`src/rtl/fetch_unit_pkg.sv`:
```
// Shared definitions for the IF stage: FSM state encoding, reset PC,
// NOP encoding and a word-alignment helper.
package fetch_unit_pkg;

  typedef enum logic [1:0] {
    ST_FETCH = 2'd0,  // request outstanding / issuing
    ST_HOLD  = 2'd1,  // fetched word parked in the skid buffer, ID stalled
    ST_DRAIN = 2'd2   // waiting out a fetch whose data will be discarded
  } fetch_state_e;

  localparam logic [31:0] FU_RESET_PC = 32'h0000_3000;
  localparam logic [31:0] NOP_INSTR   = 32'h0000_0000;

  function automatic logic [31:0] word_align(input logic [31:0] a);
    return {a[31:2], 2'b00};
  endfunction

endpackage

```
`src/rtl/fetch_unit_if.sv`:
```
// Instruction-memory request/acknowledge bus.
//   imem_req   : fetch request, held with imem_addr until imem_ack
//   imem_addr  : word-aligned fetch address
//   imem_ack   : imem_rdata valid, completes the request
//   imem_rdata : instruction word
// master = fetch unit, slave = instruction memory.
interface fetch_unit_if;
  logic        imem_req;
  logic [31:0] imem_addr;
  logic        imem_ack;
  logic [31:0] imem_rdata;

  modport master (
    output imem_req,
    output imem_addr,
    input  imem_ack,
    input  imem_rdata
  );

  modport slave (
    input  imem_req,
    input  imem_addr,
    output imem_ack,
    output imem_rdata
  );
endinterface

```
`src/rtl/fetch_unit_if_id_reg.sv`:
```
// IF/ID pipeline register.
//   flush      : kill the held instruction (highest priority)
//   load       : capture load_instr/load_pc as a live instruction
//   stall      : hold current contents when nothing is loaded
//   otherwise the register empties to a NOP (id_valid=0, id_instr=0).
//   if_pc4     : id_pc + 4, combinational from the register.
module if_id_reg
  import fetch_unit_pkg::*;
#(
  parameter logic [31:0] RESET_PC = FU_RESET_PC
) (
  input  logic        clk,
  input  logic        reset,
  input  logic        stall,
  input  logic        flush,
  input  logic        load,
  input  logic [31:0] load_instr,
  input  logic [31:0] load_pc,
  output logic        id_valid,
  output logic [31:0] id_instr,
  output logic [31:0] id_pc,
  output logic [31:0] if_pc4
);

  logic        valid_q, valid_d;
  logic [31:0] instr_q, instr_d;
  logic [31:0] pc_q, pc_d;

  always_ff @(posedge clk or posedge reset) begin
    if (reset) begin
      valid_q <= 1'b0;
      instr_q <= NOP_INSTR;
      pc_q    <= RESET_PC;
    end else begin
      valid_q <= valid_d;
      instr_q <= instr_d;
      pc_q    <= pc_d;
    end
  end

  always_comb begin
    valid_d = valid_q;
    instr_d = instr_q;
    pc_d    = pc_q;
    if (flush) begin
      valid_d = 1'b0;
      instr_d = NOP_INSTR;
    end else if (load) begin
      valid_d = 1'b1;
      instr_d = load_instr;
      pc_d    = load_pc;
    end else if (!stall) begin
      valid_d = 1'b0;
      instr_d = NOP_INSTR;
    end
  end

  assign id_valid = valid_q;
  assign id_instr = instr_q;
  assign id_pc    = pc_q;
  assign if_pc4   = pc_q + 32'd4;

endmodule

```
`src/rtl/fetch_unit.sv`:
```
// IF stage of the 5-stage MIPS pipeline: PC register, instruction-memory
// fetch FSM (FETCH/HOLD/DRAIN), redirect latch and one-entry skid buffer.
//   clk, reset  : clock, asynchronous active-high reset
//   stall       : ID cannot accept a new instruction
//   redirect    : NPC selects redirect_pc this cycle
//   imem        : instruction-memory req/ack bus (master side)
//   if_pc4      : id_pc + 4 for NPC
//   id_valid/id_instr/id_pc : IF/ID register contents
//   align_err   : sticky, a misaligned redirect_pc was accepted
// DELAY_SLOT=1 delivers the fetch in flight at a redirect; 0 discards it.
module fetch_unit
  import fetch_unit_pkg::*;
#(
  parameter logic [31:0] RESET_PC   = FU_RESET_PC,
  parameter bit          DELAY_SLOT = 1'b1
) (
  input  logic         clk,
  input  logic         reset,
  input  logic         stall,
  input  logic         redirect,
  input  logic [31:0]  redirect_pc,
  fetch_unit_if.master imem,
  output logic [31:0]  if_pc4,
  output logic         id_valid,
  output logic [31:0]  id_instr,
  output logic [31:0]  id_pc,
  output logic         align_err
);

  fetch_state_e state_q, state_d;
  logic [31:0]  pc_q, pc_d;
  logic [31:0]  pend_pc_q, pend_pc_d;
  logic         pend_vld_q, pend_vld_d;
  logic         buf_vld_q, buf_vld_d;
  logic [31:0]  buf_instr_q, buf_instr_d;
  logic [31:0]  buf_pc_q, buf_pc_d;
  logic         align_err_q, align_err_d;

  logic         req_c;
  logic         id_load;
  logic [31:0]  id_load_instr;
  logic [31:0]  id_load_pc;
  logic         id_flush;
  logic [31:0]  fetch_addr;
  logic [31:0]  redirect_tgt;
  logic [31:0]  next_pc;

  assign fetch_addr   = word_align(pc_q);
  assign redirect_tgt = word_align(redirect_pc);
  assign id_flush     = !DELAY_SLOT && redirect;
  // A redirect landing in the same cycle as the completing ack steers the
  // very next fetch, exactly as if it had been latched a cycle earlier.
  assign next_pc      = redirect   ? redirect_tgt :
                        pend_vld_q ? pend_pc_q    : pc_q + 32'd4;

  always_ff @(posedge clk or posedge reset) begin
    if (reset) begin
      state_q     <= ST_FETCH;
      pc_q        <= RESET_PC;
      pend_pc_q   <= '0;
      pend_vld_q  <= 1'b0;
      buf_vld_q   <= 1'b0;
      buf_instr_q <= NOP_INSTR;
      buf_pc_q    <= '0;
      align_err_q <= 1'b0;
    end else begin
      state_q     <= state_d;
      pc_q        <= pc_d;
      pend_pc_q   <= pend_pc_d;
      pend_vld_q  <= pend_vld_d;
      buf_vld_q   <= buf_vld_d;
      buf_instr_q <= buf_instr_d;
      buf_pc_q    <= buf_pc_d;
      align_err_q <= align_err_d;
    end
  end

  always_comb begin
    state_d       = state_q;
    pc_d          = pc_q;
    pend_pc_d     = pend_pc_q;
    pend_vld_d    = pend_vld_q;
    buf_vld_d     = buf_vld_q;
    buf_instr_d   = buf_instr_q;
    buf_pc_d      = buf_pc_q;
    align_err_d   = align_err_q | (redirect & (redirect_pc[1:0] != 2'b00));
    req_c         = 1'b0;
    id_load       = 1'b0;
    id_load_instr = buf_instr_q;
    id_load_pc    = buf_pc_q;

    if (redirect) begin
      pend_pc_d  = redirect_tgt;
      pend_vld_d = 1'b1;
    end

    case (state_q)
      ST_FETCH: begin
        req_c = 1'b1;
        if (imem.imem_ack) begin
          pend_vld_d = 1'b0;
          if (id_flush) begin
            pc_d = redirect_tgt;
          end else begin
            pc_d = next_pc;
            if (!stall || !id_valid) begin
              id_load       = 1'b1;
              id_load_instr = imem.imem_rdata;
              id_load_pc    = fetch_addr;
            end else begin
              buf_vld_d   = 1'b1;
              buf_instr_d = imem.imem_rdata;
              buf_pc_d    = fetch_addr;
              state_d     = ST_HOLD;
            end
          end
        end else if (id_flush) begin
          state_d = ST_DRAIN;
        end
      end

      ST_HOLD: begin
        if (id_flush) begin
          buf_vld_d  = 1'b0;
          pc_d       = redirect_tgt;
          pend_vld_d = 1'b0;
          state_d    = ST_FETCH;
        end else if (!stall) begin
          id_load   = buf_vld_q;
          buf_vld_d = 1'b0;
          state_d   = ST_FETCH;
        end
      end

      ST_DRAIN: begin
        req_c = 1'b1;
        if (imem.imem_ack) begin
          pc_d       = redirect ? redirect_tgt : pend_pc_q;
          pend_vld_d = 1'b0;
          state_d    = ST_FETCH;
        end
      end

      default: state_d = ST_FETCH;
    endcase
  end

  assign imem.imem_req  = req_c & ~reset;
  assign imem.imem_addr = fetch_addr;
  assign align_err      = align_err_q;

  if_id_reg #(
    .RESET_PC (RESET_PC)
  ) u_if_id_reg (
    .clk        (clk),
    .reset      (reset),
    .stall      (stall),
    .flush      (id_flush),
    .load       (id_load),
    .load_instr (id_load_instr),
    .load_pc    (id_load_pc),
    .id_valid   (id_valid),
    .id_instr   (id_instr),
    .id_pc      (id_pc),
    .if_pc4     (if_pc4)
  );

endmodule
```
`src/flat_wrapper.sv`:
```
// flat-port wrapper written by rule: the top's interface ports become plain ports
module fetch_unit_flat import fetch_unit_pkg::*;
#(
  parameter logic [31:0] RESET_PC   = FU_RESET_PC,
  parameter bit          DELAY_SLOT = 1'b1
)
  (clk, reset, stall, redirect, redirect_pc, if_pc4, id_valid, id_instr, id_pc, align_err, imem_imem_req, imem_imem_addr, imem_imem_ack, imem_imem_rdata);
  fetch_unit_if imem_i ();
  input  logic clk;
  input  logic reset;
  input  logic stall;
  input  logic redirect;
  input  logic [31:0] redirect_pc;
  output logic [31:0] if_pc4;
  output logic id_valid;
  output logic [31:0] id_instr;
  output logic [31:0] id_pc;
  output logic align_err;
  output wire logic [$bits(imem_i.imem_req)-1:0] imem_imem_req;
  output wire logic [$bits(imem_i.imem_addr)-1:0] imem_imem_addr;
  input wire logic [$bits(imem_i.imem_ack)-1:0] imem_imem_ack;
  input wire logic [$bits(imem_i.imem_rdata)-1:0] imem_imem_rdata;
  assign imem_imem_req = imem_i.imem_req;
  assign imem_imem_addr = imem_i.imem_addr;
  assign imem_i.imem_ack = imem_imem_ack;
  assign imem_i.imem_rdata = imem_imem_rdata;
  fetch_unit #(.RESET_PC(RESET_PC), .DELAY_SLOT(DELAY_SLOT)) u_core (.clk(clk), .reset(reset), .stall(stall), .redirect(redirect), .redirect_pc(redirect_pc), .imem(imem_i), .if_pc4(if_pc4), .id_valid(id_valid), .id_instr(id_instr), .id_pc(id_pc), .align_err(align_err));
endmodule
```
`config.mk`:
```
export PLATFORM = asap7
export DESIGN_NAME = fetch_unit_flat
export DESIGN_NICKNAME = d
export VERILOG_FILES = /design/src/rtl/fetch_unit_pkg.sv /design/src/rtl/fetch_unit_if.sv /design/src/rtl/fetch_unit_if_id_reg.sv /design/src/rtl/fetch_unit.sv /design/src/flat_wrapper.sv
export SDC_FILE = /design/constraint.sdc
export NUM_CORES = 1
export LEC_CHECK = 0
export BUFFER_PORTS_ARGS = -buffer_cell BUFx2_ASAP7_75t_R
export CAP_MARGIN = 30
export CORE_MARGIN = 1.5
export CORE_UTILIZATION = 43
export CORNER = WC
export CTS_CLUSTER_DIAMETER = 5
export CTS_CLUSTER_SIZE = 28
export DETAILED_ROUTE_END_ITERATION = 8
export PLACE_DENSITY = 0.65
export SLEW_MARGIN = 20
export SYNTH_ARGS = -nofsm -noshare
export SYNTH_HDL_FRONTEND = slang
export SYNTH_SLANG_ARGS = --single-unit
```
`constraint.sdc`:
```
# times in ps, capacitances in fF
create_clock -name clk -period 3160 [get_ports clk]
set_input_delay 474 -clock clk [delete_from_list [all_inputs] [get_ports clk]]
set_output_delay 474 -clock clk [all_outputs]
set_load 5 [all_outputs]
```
Word level (Yosys, flattened, before mapping)
Cells that the tools add are included.

cells by class
  add/sub/neg operators = 2
  multipliers = 0
  div/mod/pow operators = 0
  $lt $le $gt $ge = 0
  eq/ne operators = 7
  shift-type cells = 0
  mux-type cells = 32
  bitwise logic cells = 5
  reduce and logical (&&, ||, !) cells = 12

operators with widths
  operator                                                                  number
  32-bit 2-to-1 mux                                                         13
  32-bit by 3-bit adder with 32-bit output (second input constant)          2
  32-bit case mux with 2 select lines                                       1
  1-bit 2-to-1 mux                                                          11
  2-bit 2-to-1 mux                                                          4
  2-bit inequality test (second input constant)                             4
  4-bit AND reduction                                                       2
  2-bit case mux with 3 select lines                                        1
  3-bit AND reduction                                                       2
  2-bit nonzero test                                                        3
  1-bit case mux with 2 select lines                                        2
  1-bit AND                                                                 2
  2-bit by 1-bit == test with 1-bit output (second input constant)          1
  2-bit == test (second input constant)                                     1
  1-bit logical NOT                                                         2
  2-bit logical NOT                                                         1
  2-bit by 1-bit inequality test with 1-bit output (second input constant)  1
  1-bit NOT                                                                 2
  2-bit OR reduction                                                        1
  1-bit logical OR                                                          1
  1-bit bitwise OR                                                          1

word-level totals
  register bits = 196
  bits in latches = 0
  memory bits (writable) = 0
  ROM bits = 0
  input bits = 69
  output and inout bits = 131
  word-level logic and storage cells = 69
  memories = 0

Longest topological paths before layout
Gate-level depths: netlist (run 1).

  word-level depth = 6
  depth in mapped cells = 11
  mapped depth without buffers = 6

By module
From an unflattened synthesis (run 1), not the netlist that was laid out.

second synthesis, totals
  cell total of the unflattened synthesis = 1122
  area total of the unflattened synthesis = 156.648 sq um

modules (own cells, without submodules)
  module      times used  cells each  area each (sq um)  seq. area each (sq um)
  fetch_unit  1           768         107.148            47.385
  if_id_reg   1           354         49.499             24.640

Least setup slack after synthesis (run 1)
OpenSTA, ideal clock, no wires.

  kind = in2out
  start point = in reset
  end point = out imem_imem_req
  arrival = 1597.4 ps
  data required time = 2686.0 ps
  slack = 1088.6 ps
  stages on the path = 2
  buffers on the path = 0
  cells stage by stage = INVx1 > AND2x2

on the way
  word-level cells in the longest chain between the ends = 2

ends and longest elaborated chain
  element      line                source
  from (decl)  flat_wrapper.sv:10  input logic reset;
  1-bit NOT    fetch_unit.sv:148   assign imem.imem_req = req_c & ~reset;
  1-bit AND    fetch_unit.sv:148
  to (decl)    flat_wrapper.sv:19  output wire logic [$bits(imem_i.imem_req)-1:0] imem_imem_req;

Every way passes these cells.

Worst setup path after layout (run 1)
  start point = reg u_core.u_if_id_reg.pc_q[2] (netlist: u_core.u_if_id_reg.id_pc[2])
  end point = out if_pc4[29]

on the way
  word-level cells in the longest chain between the ends = 1

ends and longest elaborated chain
  element                                   line                        source
  from (decl)                               fetch_unit_if_id_reg.sv:27  logic [31:0] pc_q, pc_d;
  from (signal assigned)                    fetch_unit_if_id_reg.sv:37  pc_q <= pc_d;
  32-bit by 3-bit adder with 32-bit output  fetch_unit_if_id_reg.sv:61  assign if_pc4 = pc_q + 32'd4;
  to (decl)                                 flat_wrapper.sv:14          output logic [31:0] if_pc4;

Every way passes these cells.

==> impl_metrics.yaml, run 1 <==
global_route:
  grt_max_degree: 80
  grt_pass1_vias: 9324
  grt_pass1_wl_mm: 5.215
  overflow: 0
  grtUsageTotal: 0.08933
sta:
  skew_ps: 9.303
  max_slew_margin: 0.2933
  min_period_ps: 1260
  fmax_mhz: 793.4
  final_hold_viol_count: 0
  slew_violations: 0
  fin_crit_sh: 0.3988
  setup_slack_ps: 1900
  setup_viol: 0
  worstMarginPinSlew_ps: 226.2
  rsz0062_at_grt: "no"
  final.setup.tns_ps: 0
clocking:
  worstSkewPairLatency_ps: 129
  postCtsSetupRepairBufs: 0
  h-tree-depth: 4
  clock-root-buffer: "BUFx4"
  clock_sinks: 188
  cts_resized: 0
  clk_pin_slew_ps: 27
  cts.path.max_buffers: 2
  holdBufCountCts: 0
  tritoncts: "built"
  cts_made_buffers: 17
min_path:
  hold_class: "flip-flop to flip-flop"
  worstHoldPathCells: 1
  min_from: "u_core.pend_pc_q[2]"
  min_to: "u_core.pend_pc_q[2]"
routing:
  viasPerCell: 7.176
  routed_wl_mm: 3.403
  wire_per_inst_um: 2.334
  dr_wl_m3_mm: 1.615
  first_pass_iters: 4
  drt_iter0_drc: 195
  m4_length_um: 331
  ant_nets: 0
  top_layer: "M5"
  drc_errors: 0
  vias: 10460
  wl_m2_mm: 1.322
synth:
  synth_top_cells_by_area: "DFFASRHQNx1 49%, NAND2x1 5.3%, OAI21x1 4.9%, OA21x2 4.9%, INVx1 4.1%"
  yosys_warnings: 1
  ys_types: 34
  synth_top_cell_area_share: 0.4919
  synth_area_um2: 144.9
  synth-compound-area-share: 0.2444
  synthAdderAreaFrac: 0
  synth_cells: 972
  synth_comb_area_leader: "compound AO/OA/AOI/OAI gates"
  synth_xor_area_frac: 0.03120
  synth_area_per_cell_um2: 0.1491
  yosysTopAreaCell: "DFFASRHQNx1"
  ys_ff_latch: 188
  synth-simple-area-share: 0.1461
  ys_seq_area_frac: 0.4919
power:
  p_leak_nw: 1521
  pwr-share-comb: 0.414
  ir_worst_vdd_mv: 0.3791
  switching_power_w: 0.00008954
  sw_frac_of_total: 0.3935
  pwr_density_cell_mw_per_mm2: 1316
  p_int_w: 0.0001365
  p_seq_frac: 0.386
  p_clk_frac: 0.200
setup_path:
  slowest_delay_ps: 124
  ff2ff_setup_slack_ps: 2542
  cpMostUsedCell: "OR4x1"
  cp_data_arrival_time_ps: 786
  startpoint_type: "flip-flop"
  required_ps: 2686
  cp_max_fo: 7
  cp_cell_sequence: "OR5x1, OR4x1, OR4x1, OR3x1, OR4x1, XNOR2x1, BUFx2"
  timing.rr.start: "u_core.pc_q[3]"
  cp-end-kind: "output port"
  crit_type: "flip-flop to output port"
  reg2reg_to: "u_core.pc_q[29]"
  cpMaxStageDelayCell: "DFFASRHQNx1"
  reg2regPathDepth: 6
  crit_buf_inv: 1
  path_delay_family: "simple AND/OR/NAND/NOR gates"
run_status:
  outcome: "completed"
placed_design:
  place_congestion: 0.5420
  hpwlAfterDp_mm: 2.394
  placed_cell_area_um2: 166.0
  io_buffers: 193
  place_ws_ps: 2011
finish:
  antennaDiodeCount: 0
  final_nets: 1380
  design_area_um2: 172.9
  fill_cells: 1803
  synthToLayoutAreaGrowth_pct: 19.36
  ff_latch_area_um2: 71.27
  multi_input_area_um2: 61.12
  final_layout_size_suffix_gt1_frac: 0.3429
  utilization: 0.5222
die:
  rows: 67
  dieWidth_um: 21.36
  fp.dieArea_um2: 456.0
  die_h_um: 21.36
  coreArea_um2: 331.2
  io_pins: 200
  start_util: 0.4375
job:
  drv_cap: 0
## through the flow
step	hold slack (ps)	cells	power, W
after floorplan	77.47	1164	0.0001624
after global placement	80.30	1420	0.0001826
after detailed placement	80.92	1420	0.0001834
after CTS	80.68	1452	0.0002286
after global routing	82.97	1458	0.0002360
final	80.36	1458	0.0002275
## placed cells by master (no fill, tap or decap), types with 19 or more instances in the layout
cell	instances
NAND2x1	87
AND2x2	22
AO21x1	64
OA21x2	69
BUFx10	19
OA22x2	30
TIEHIx1	188
OR3x1	33
INVx1	135
NOR2x1	28
OR4x1	23
XNOR2x2	25
OAI21x1	61
BUFx2	198
AO222x2	32
DFFASRHQNx1	188
## worst max-delay path by stage
stage,slack [ps],end,cells past startpoint,from
floorplan,1089,imem_imem_req,2,reset
global placement,2009,imem_imem_req,4,reset
detailed placement,2011,imem_imem_req,4,reset
CTS,1890,if_pc4[29],7,u_core.u_if_id_reg.id_pc[2]
global route,1867,if_pc4[29],7,u_core.u_if_id_reg.id_pc[2]
finish,1900,if_pc4[29],7,u_core.u_if_id_reg.id_pc[2]
## registers in the layout, summed over array words and instances, names as in the netlist
signal,cells
u_core.align_err,1
u_core.buf_instr_q,32
u_core.buf_pc_q,30
u_core.buf_vld_q,1
u_core.pc_q,30
u_core.pend_pc_q,30
u_core.pend_vld_q,1
u_core.u_if_id_reg.id_instr,32
u_core.u_if_id_reg.id_pc,30
u_core.u_if_id_reg.id_valid,1
## cells in the mapped netlist
master,instances
BUFx3,1
NAND3x1,1
AO32x1,4
NOR3x1,3
INVx1,137
OR5x1,4
NOR2x1,28
OAI21x1,61
AND5x1,1
BUFx6f,5
OR4x1,23
AND3x1,18
TIEHIx1,1
NAND2x1,87
AO222x2,32
XOR2x2,1
AND2x2,22
AO221x1,6
OA211x2,17
BUFx2,77
DFFASRHQNx1,188
AOI221x1,2
OA21x2,69
AOI21x1,11
AO21x1,65
OA22x2,30
TIELOx1,1
XNOR2x2,25
OAI22x1,1
AOI22x1,3
XNOR2x1,2
AND4x1,1
OR2x2,12
OR3x1,33
## cell type report
class,instances,share of cell area
Multi-Input combinational cell,562,0.3534
Clock buffer,23,0.02605
Tap cell,134,0.02260
Sequential cell,188,0.4121
Clock inverter,9,0.007419
Inverter,137,0.03499
Timing Repair Buffer,211,0.09434
Tie cell,194,0.04907
## power groups by stage
stage / Combinational [W] / Clock [W] / Sequential, W
finish: 0.0000942 / 0.0000454 / 0.0000879
global route: 0.0000989 / 0.0000478 / 0.0000892
CTS: 0.0000946 / 0.0000459 / 0.0000880
detailed placement: 0.0000944 / 0 / 0.0000891
global placement: 0.0000939 / 0 / 0.0000888
floorplan: 0.0000760 / 0 / 0.0000864
## metal layers
layer  GRT usage  up-vias
M7             0        -
M6             0        0
M5       0.02666        0
M4       0.02950      132
M3        0.1718      646
M2        0.2110     5907
M1             -     3777
## cells by family after synthesis
kind of cell | count (synthesis)
XOR/XNOR | 28
AO/OA/AOI/OAI | 301
other | 2
buffers and inverters | 220
AND/OR/NAND/NOR | 233
flip-flops | 188
## worst reg2reg max path, stage by stage (launching register included)
cell and delay [ps]:
DFFASRHQNx1 133, OR5x1 124, OR3x1 96, OR3x1 88
OR4x1 68, XNOR2x2 46, OA21x2 31
No activity file was read; power rests on OpenSTA's default activity.
==> inputs of run 2 (changes only) <==
Settings changed: ABC_AREA set to 1.
Clock period 3160 ps to 1160 ps, I/O delays scaled along.
==> run 2 against run 1 <==
Effect of this change:
- highest routed layer unchanged
- worst setup slack worse by 1500 ps
- critical path depth is 1 higher
- core utilization is 0.12 points lower
- area after synthesis is 5.7% higher
- final area is 5.8% higher
- largest cell class unchanged
- register-to-register slack worse by 2000 ps
- first-iteration DRC count is 73% higher
- combinational power grew to 3.2 times the previous value
- sequential power grew to 2.8 times the previous value
- critical endpoint is now if_pc4[31]
- clock skew is 0.19 ps higher
- global-route usage is 0.33 points lower
==> impl_metrics.yaml, run 2 <==
finish:
  final_layout_size_suffix_gt1_frac: 0.2753
  utilization: 0.5210
  final_cell_mix: "204 x BUFx2, 188 x INVx1, 188 x DFFASRHQNx1, 188 x TIEHIx1, 180 x NOR2x1"
  final_nets: 1549
  synthToLayoutAreaGrowth_pct: 19.48
  antennaDiodeCount: 0
  final_common_cell: "BUFx2"
  finalNonFillerCells: 1631
routing:
  drc_errors: 0
  viasPerCell: 6.624
  dr_wl_m3_mm: 1.600
  wl_m2_mm: 1.341
  routed_wl_mm: 3.413
  ant_nets: 0
  drt_iter0_drc: 337
  vias: 10800
  top_layer: "M5"
  wire_per_inst_um: 2.093
  m4_length_um: 360
  first_pass_iters: 4
synth:
  yosys_warnings: 1
  ys_ff_latch: 188
  synthFlopType: "DFFASRHQNx1"
  yosysMostFrequentCell: "INVx1"
  synth_top_cell_area_share: 0.4655
  synth_common_cells: "190 x INVx1, 188 x DFFASRHQNx1, 180 x NOR2x1, 139 x AO21x1, 109 x AND2x2"
  synth_top_cells_by_area: "DFFASRHQNx1 47%, NOR2x1 10%, AO21x1 7.9%, AND2x2 6.2%, AO221x1 5.8%"
  synth_area_per_cell_um2: 0.1368
  yosysTopAreaCell: "DFFASRHQNx1"
  async_flop_share: 1.000
  ys_seq_area_frac: 0.4655
  synth_cells: 1119
  ys_types: 29
  synth_area_um2: 153.1
die:
  coreArea_um2: 351.1
  start_util: 0.4361
  die_h_um: 21.87
  dieWidth_um: 21.87
  io_pins: 200
  rows: 69
  fp.dieArea_um2: 478.3
global_route:
  overflow: 0
  grt_pass1_wl_mm: 5.258
  grt_pass1_vias: 9381
  grt_max_degree: 95
  grtUsageTotal: 0.08598
sta:
  slew_violations: 0
  fmax_mhz: 1316
  worstMarginPinSlew_ps: 229.1
  max_slew_margin: 0.2840
  fin_crit_sh: 0.6549
  final.setup.tns_ps: 0
  rsz0062_at_grt: "no"
  final_hold_viol_count: 0
  skew_ps: 9.488
  min_period_ps: 759.6
  setup_viol: 0
  setup_slack_ps: 400.4
setup_path:
  cp_data_arrival_time_ps: 586
  cpMaxStageDelayCell: "DFFASRHQNx1"
  crit_type: "flip-flop to output port"
  crit_buf_inv: 1
  path_delay_family: "simple AND/OR/NAND/NOR gates"
  slowest_delay_ps: 113
  cpMostUsedCell: "NOR2x2"
  startpoint_type: "flip-flop"
  cp_max_fo: 7
  cp_cell_sequence: "NOR2x2, NAND2x2, NOR2x2, NAND3x2, NOR3x1, NAND2x1, XOR2x2, BUFx2"
  required_ps: 986
  cp-end-kind: "output port"
power:
  pwr_density_cell_mw_per_mm2: 3655
  pwr-share-comb: 0.452
  p_seq_frac: 0.361
  p_leak_nw: 1635
  ir_worst_vdd_mv: 1.225
  sw_frac_of_total: 0.4084
  p_int_w: 0.0003939
  switching_power_w: 0.0002731
  p_clk_frac: 0.186
clocking:
  h-tree-depth: 4
  tritoncts: "built"
  postCtsSetupRepairBufs: 0
  clock_sinks: 188
  cts_resized: 0
  cts.path.max_buffers: 2
  holdBufCountCts: 0
  clk_pin_slew_ps: 27
  cts_made_buffers: 17
  worstSkewPairLatency_ps: 129
  clock-root-buffer: "BUFx4"
placed_design:
  hpwlAfterDp_mm: 2.558
  io_buffers: 193
  dp.cells: 1595
  place_congestion: 0.5869
  place_ws_ps: 445.2
run_status:
  outcome: "completed"
job:
  drv_cap: 0
min_path:
  hold_class: "primary input to asynchronous set/reset pin"
-- run 2: cell count changes after synthesis, sizes merged, moves of 29 or more --
| cell | change |
|---|---|
| NOR2 | +159 |
| AND2 | +89 |
| AO21 | +74 |
| OA21 | -64 |
| INV | +59 |
| AO221 | +56 |
| NAND2 | -37 |
| OR3 | -33 |
| AO222 | -32 |
| OA22 | -29 |
-- run 2: area by class of cell --
| cell class | instances | area [um^2] |
|---|---|---|
| clock buffers | 26 | 4.899 |
| well taps | 138 | 4.024 |
| tie cells | 194 | 8.486 |
| inverters | 196 | 8.748 |
| clock inverters | 6 | 0.5686 |
| multi-input cells | 673 | 68.54 |
| repair buffers | 210 | 16.40 |
| flip-flops and latches | 188 | 71.27 |
| fillers | 1949 | 168.2 |
-- run 2: metal layers --
metal  vias to the layer above  global-route usage
M1                        4067                   -
M2                        5918              0.2088
M3                         683              0.1664
M4                         136             0.02529
M5                           0             0.02190
M6                           0                   0
M7                           -                   0
-- run 2: worst paths after layout --
path	cells after the start	startpoint	slack, ps	end
setup / recovery	8	u_core.u_if_id_reg.id_pc[2]	400	if_pc4[31]
hold / removal	2	reset	63	u_core.buf_vld_q
setup reg to reg	6	u_core.buf_vld_q	531	u_core.u_if_id_reg.id_instr[17]
hold reg to reg	1	u_core.align_err	84	u_core.align_err
max in group asynchronous	4	reset	807	u_core.u_if_id_reg.id_pc[13]
min in group clk	2	imem_imem_rdata[29]	76	u_core.buf_instr_q[29]
-- run 2: logic make-up (layout without fill, tap and decap cells) --
| logic type | Yosys count | after routing | synth area share |
|---|---|---|---|
| flip-flops | 188 | 188 | 0.4655 |
| AND/OR/NAND/NOR | 367 | 367 | 0.2197 |
| other | 2 | 194 | 0.0005714 |
| buffers and inverters | 256 | 438 | 0.08628 |
| AO/OA/AOI/OAI | 277 | 277 | 0.1976 |
| XOR/XNOR | 29 | 29 | 0.03038 |
-- run 2: power groups by stage --
| stage | Clock, W | Sequential (W) | Combinational [W] |
|---|---|---|---|
| 2_1_floorplan | 0 | 0.000242 | 0.000237 |
| 3_3_place_gp | 0 | 0.000244 | 0.000301 |
| 3_5_place_dp | 0 | 0.000245 | 0.000303 |
| 4_1_cts | 0.000126 | 0.000242 | 0.000304 |
| 5_1_grt | 0.000131 | 0.000245 | 0.000318 |
| 6_report | 0.000125 | 0.000242 | 0.000303 |
-- run 2: per-stage QoR --
step / power, W / instance area [um^2] / hold slack [ps]
global placement: 0.0005454 / 176.2 / 83.43
floorplan: 0.0004792 / 161.5 / 78.03
CTS: 0.0006717 / 181.7 / 69.68
finish: 0.0006686 / 182.9 / 63.01
detailed placement: 0.0005475 / 176.2 / 81.40
global route: 0.0006934 / 182.9 / 54.56
==> inputs of run 3 (changes only) <==
Clock period 1160 ps to 795 ps, I/O delays scaled along.
==> run 3 against run 2 <==
Effect of this change:
- die area unchanged
- clock-buffer cell count down 3
- cell count up 0.18%
- worst hold slack worse by 43 ps
- critical path depth unchanged
- sequential share of layout area down 0.053 points
- register-to-register slack worse by 310 ps
- worst setup slack worse by 310 ps
- non-clock buffer count up 4
- via count up 0.56%
==> impl_metrics.yaml, run 3 (synthesis results as in run 2) <==
sta:
  fin_crit_sh: 0.8844
  fmax_mhz: 1422
  rsz0062_at_grt: "no"
  final.setup.tns_ps: 0
  holdWs_ps: 19.79
  skew_ps: 8.723
  max_slew_margin: 0.2389
  min_period_ps: 703.1
  slew_violations: 0
  worstMarginPinSlew_ps: 243.5
  final_hold_viol_count: 0
  setup_viol: 0
finish:
  antennaDiodeCount: 0
  synthToLayoutAreaGrowth_pct: 19.65
  design_area_um2: 183.2
  final_nets: 1553
  final_cell_mix: "203 x BUFx2, 188 x INVx1, 188 x DFFASRHQNx1, 188 x TIEHIx1, 180 x NOR2x1"
  final_common_cell: "BUFx2"
  finalNonFillerCells: 1634
  final_layout_size_suffix_gt1_frac: 0.2767
placed_design:
  placed_cell_area_um2: 176.4
  place_congestion: 0.5703
  io_buffers: 193
  hpwlAfterDp_mm: 2.571
  dp.cells: 1596
clocking:
  holdBufCountCts: 0
  clock_sinks: 188
  cts_resized: 0
  worstSkewPairLatency_ps: 128
  postCtsSetupRepairBufs: 0
  h-tree-depth: 4
  clock-root-buffer: "BUFx4"
  cts.path.max_buffers: 2
  cts_made_buffers: 17
  tritoncts: "built"
  clk_pin_slew_ps: 26
setup_path:
  cp_max_fo: 7
  required_ps: 676
  startpoint: "u_core.u_if_id_reg.id_pc[2]"
  reg2reg_to: "u_core.u_if_id_reg.id_pc[2]"
  cp_data_arrival_time_ps: 584
  cp_cell_sequence: "NOR2x2, NAND2x2, NOR2x2, NAND3x2, NOR3x1, NAND2x1, XOR2x2, BUFx2"
  crit_buf_inv: 1
  slowest_delay_ps: 113
  cp-end-kind: "output port"
  startpoint_type: "flip-flop"
  cpMaxStageDelayCell: "DFFASRHQNx1"
  reg2regPathDepth: 5
  crit_type: "flip-flop to output port"
  cpMostUsedCell: "NOR2x2"
  path_delay_family: "simple AND/OR/NAND/NOR gates"
  ff2ff_setup_slack_ps: 221
  timing.rr.start: "u_core.buf_vld_q"
die:
  die_h_um: 21.87
  io_pins: 200
  dieWidth_um: 21.87
  rows: 69
  fp.dieArea_um2: 478.3
  start_util: 0.4361
  coreArea_um2: 351.1
job:
  drv_cap: 0
global_route:
  grtUsageTotal: 0.08637
  overflow: 0
  grt_pass1_vias: 9634
  grt_pass1_wl_mm: 5.306
  grt_max_degree: 85
min_path:
  min_to: "u_core.align_err"
  worstHoldPathCells: 3
  hold_class: "primary input to flip-flop"
  min_from: "redirect_pc[1]"
routing:
  wire_per_inst_um: 2.099
  m4_length_um: 335
  viasPerCell: 6.649
  routed_wl_mm: 3.430
  first_pass_iters: 4
  dr_wl_m3_mm: 1.633
  ant_nets: 0
  vias: 10870
  drt_iter0_drc: 248
  drc_errors: 0
  wl_m2_mm: 1.355
run_status:
  outcome: "completed"
power:
  power_w: 0.0009666
  p_leak_nw: 1639
  ir_worst_vdd_mv: 1.609
  pwr_density_cell_mw_per_mm2: 5277
[run 3: changes by cell type in the layout (fill, tap and decap cells not counted), sizes merged]
cell,change
INV,+2
BUF,+1
[run 3: worst max path at each step]
stage                             endpoint  slack, ps  depth (start not counted)
2_1_floorplan              u_core.pc_q[12]        100                          1
3_3_place_gp   u_core.u_if_id_reg.id_pc[5]        178                          6
3_5_place_dp   u_core.u_if_id_reg.id_pc[2]        176                          6
4_1_cts                         if_pc4[31]         81                          8
5_1_grt                         if_pc4[31]         57                          8
6_report                        if_pc4[31]         92                          8
[run 3: worst min-delay path, cell delays in order]
cell and delay (ps):
BUFx2 23, NOR2x1 15, OAI21x1 14
[run 3: layer usage]
metal / vias to the layer above / track usage / share of wire
M3: 633 / 0.1695 / 0.48
M2: 6023 / 0.2045 / 0.40
M6: 0 / 0 / 0
M1: 4074 / - / -
M4: 135 / 0.02802 / 0.098
M5: 0 / 0.02165 / 0.031
M7: - / 0 / 0
[run 3: final cells by class]
| class | instances | area (um^2) |
|---|---|---|
| timing repair buffer | 214 | 17.06 |
| tie | 194 | 8.486 |
| clock inverter | 8 | 0.6853 |
| fill | 1934 | 167.9 |
| clock buffer | 23 | 4.374 |
| inverter | 196 | 8.748 |
| tap | 138 | 4.024 |
| multi-input combinational | 673 | 68.54 |
| sequential | 188 | 71.27 |
[run 3: through the flow]
step | util | setup slack, ps
after CTS | 0.5167 | 81.45
after detailed placement | 0.5023 | 176.2
after floorplan | - | 99.61
after global placement | 0.5023 | 177.8
final | 0.5217 | 91.90
after global routing | 0.5217 | 57.14
[run 3: power by group]
part | leakage [nW] | switching [W] | total (W) | internal (W)
registers | 447 | 0.0000537 | 0.000352 | 0.000298
clock network | 99.8 | 0.0000795 | 0.000172 | 0.0000923
logic | 1090 | 0.000266 | 0.000443 | 0.000176
total | 1640 | 0.000399 | 0.000967 | 0.000566
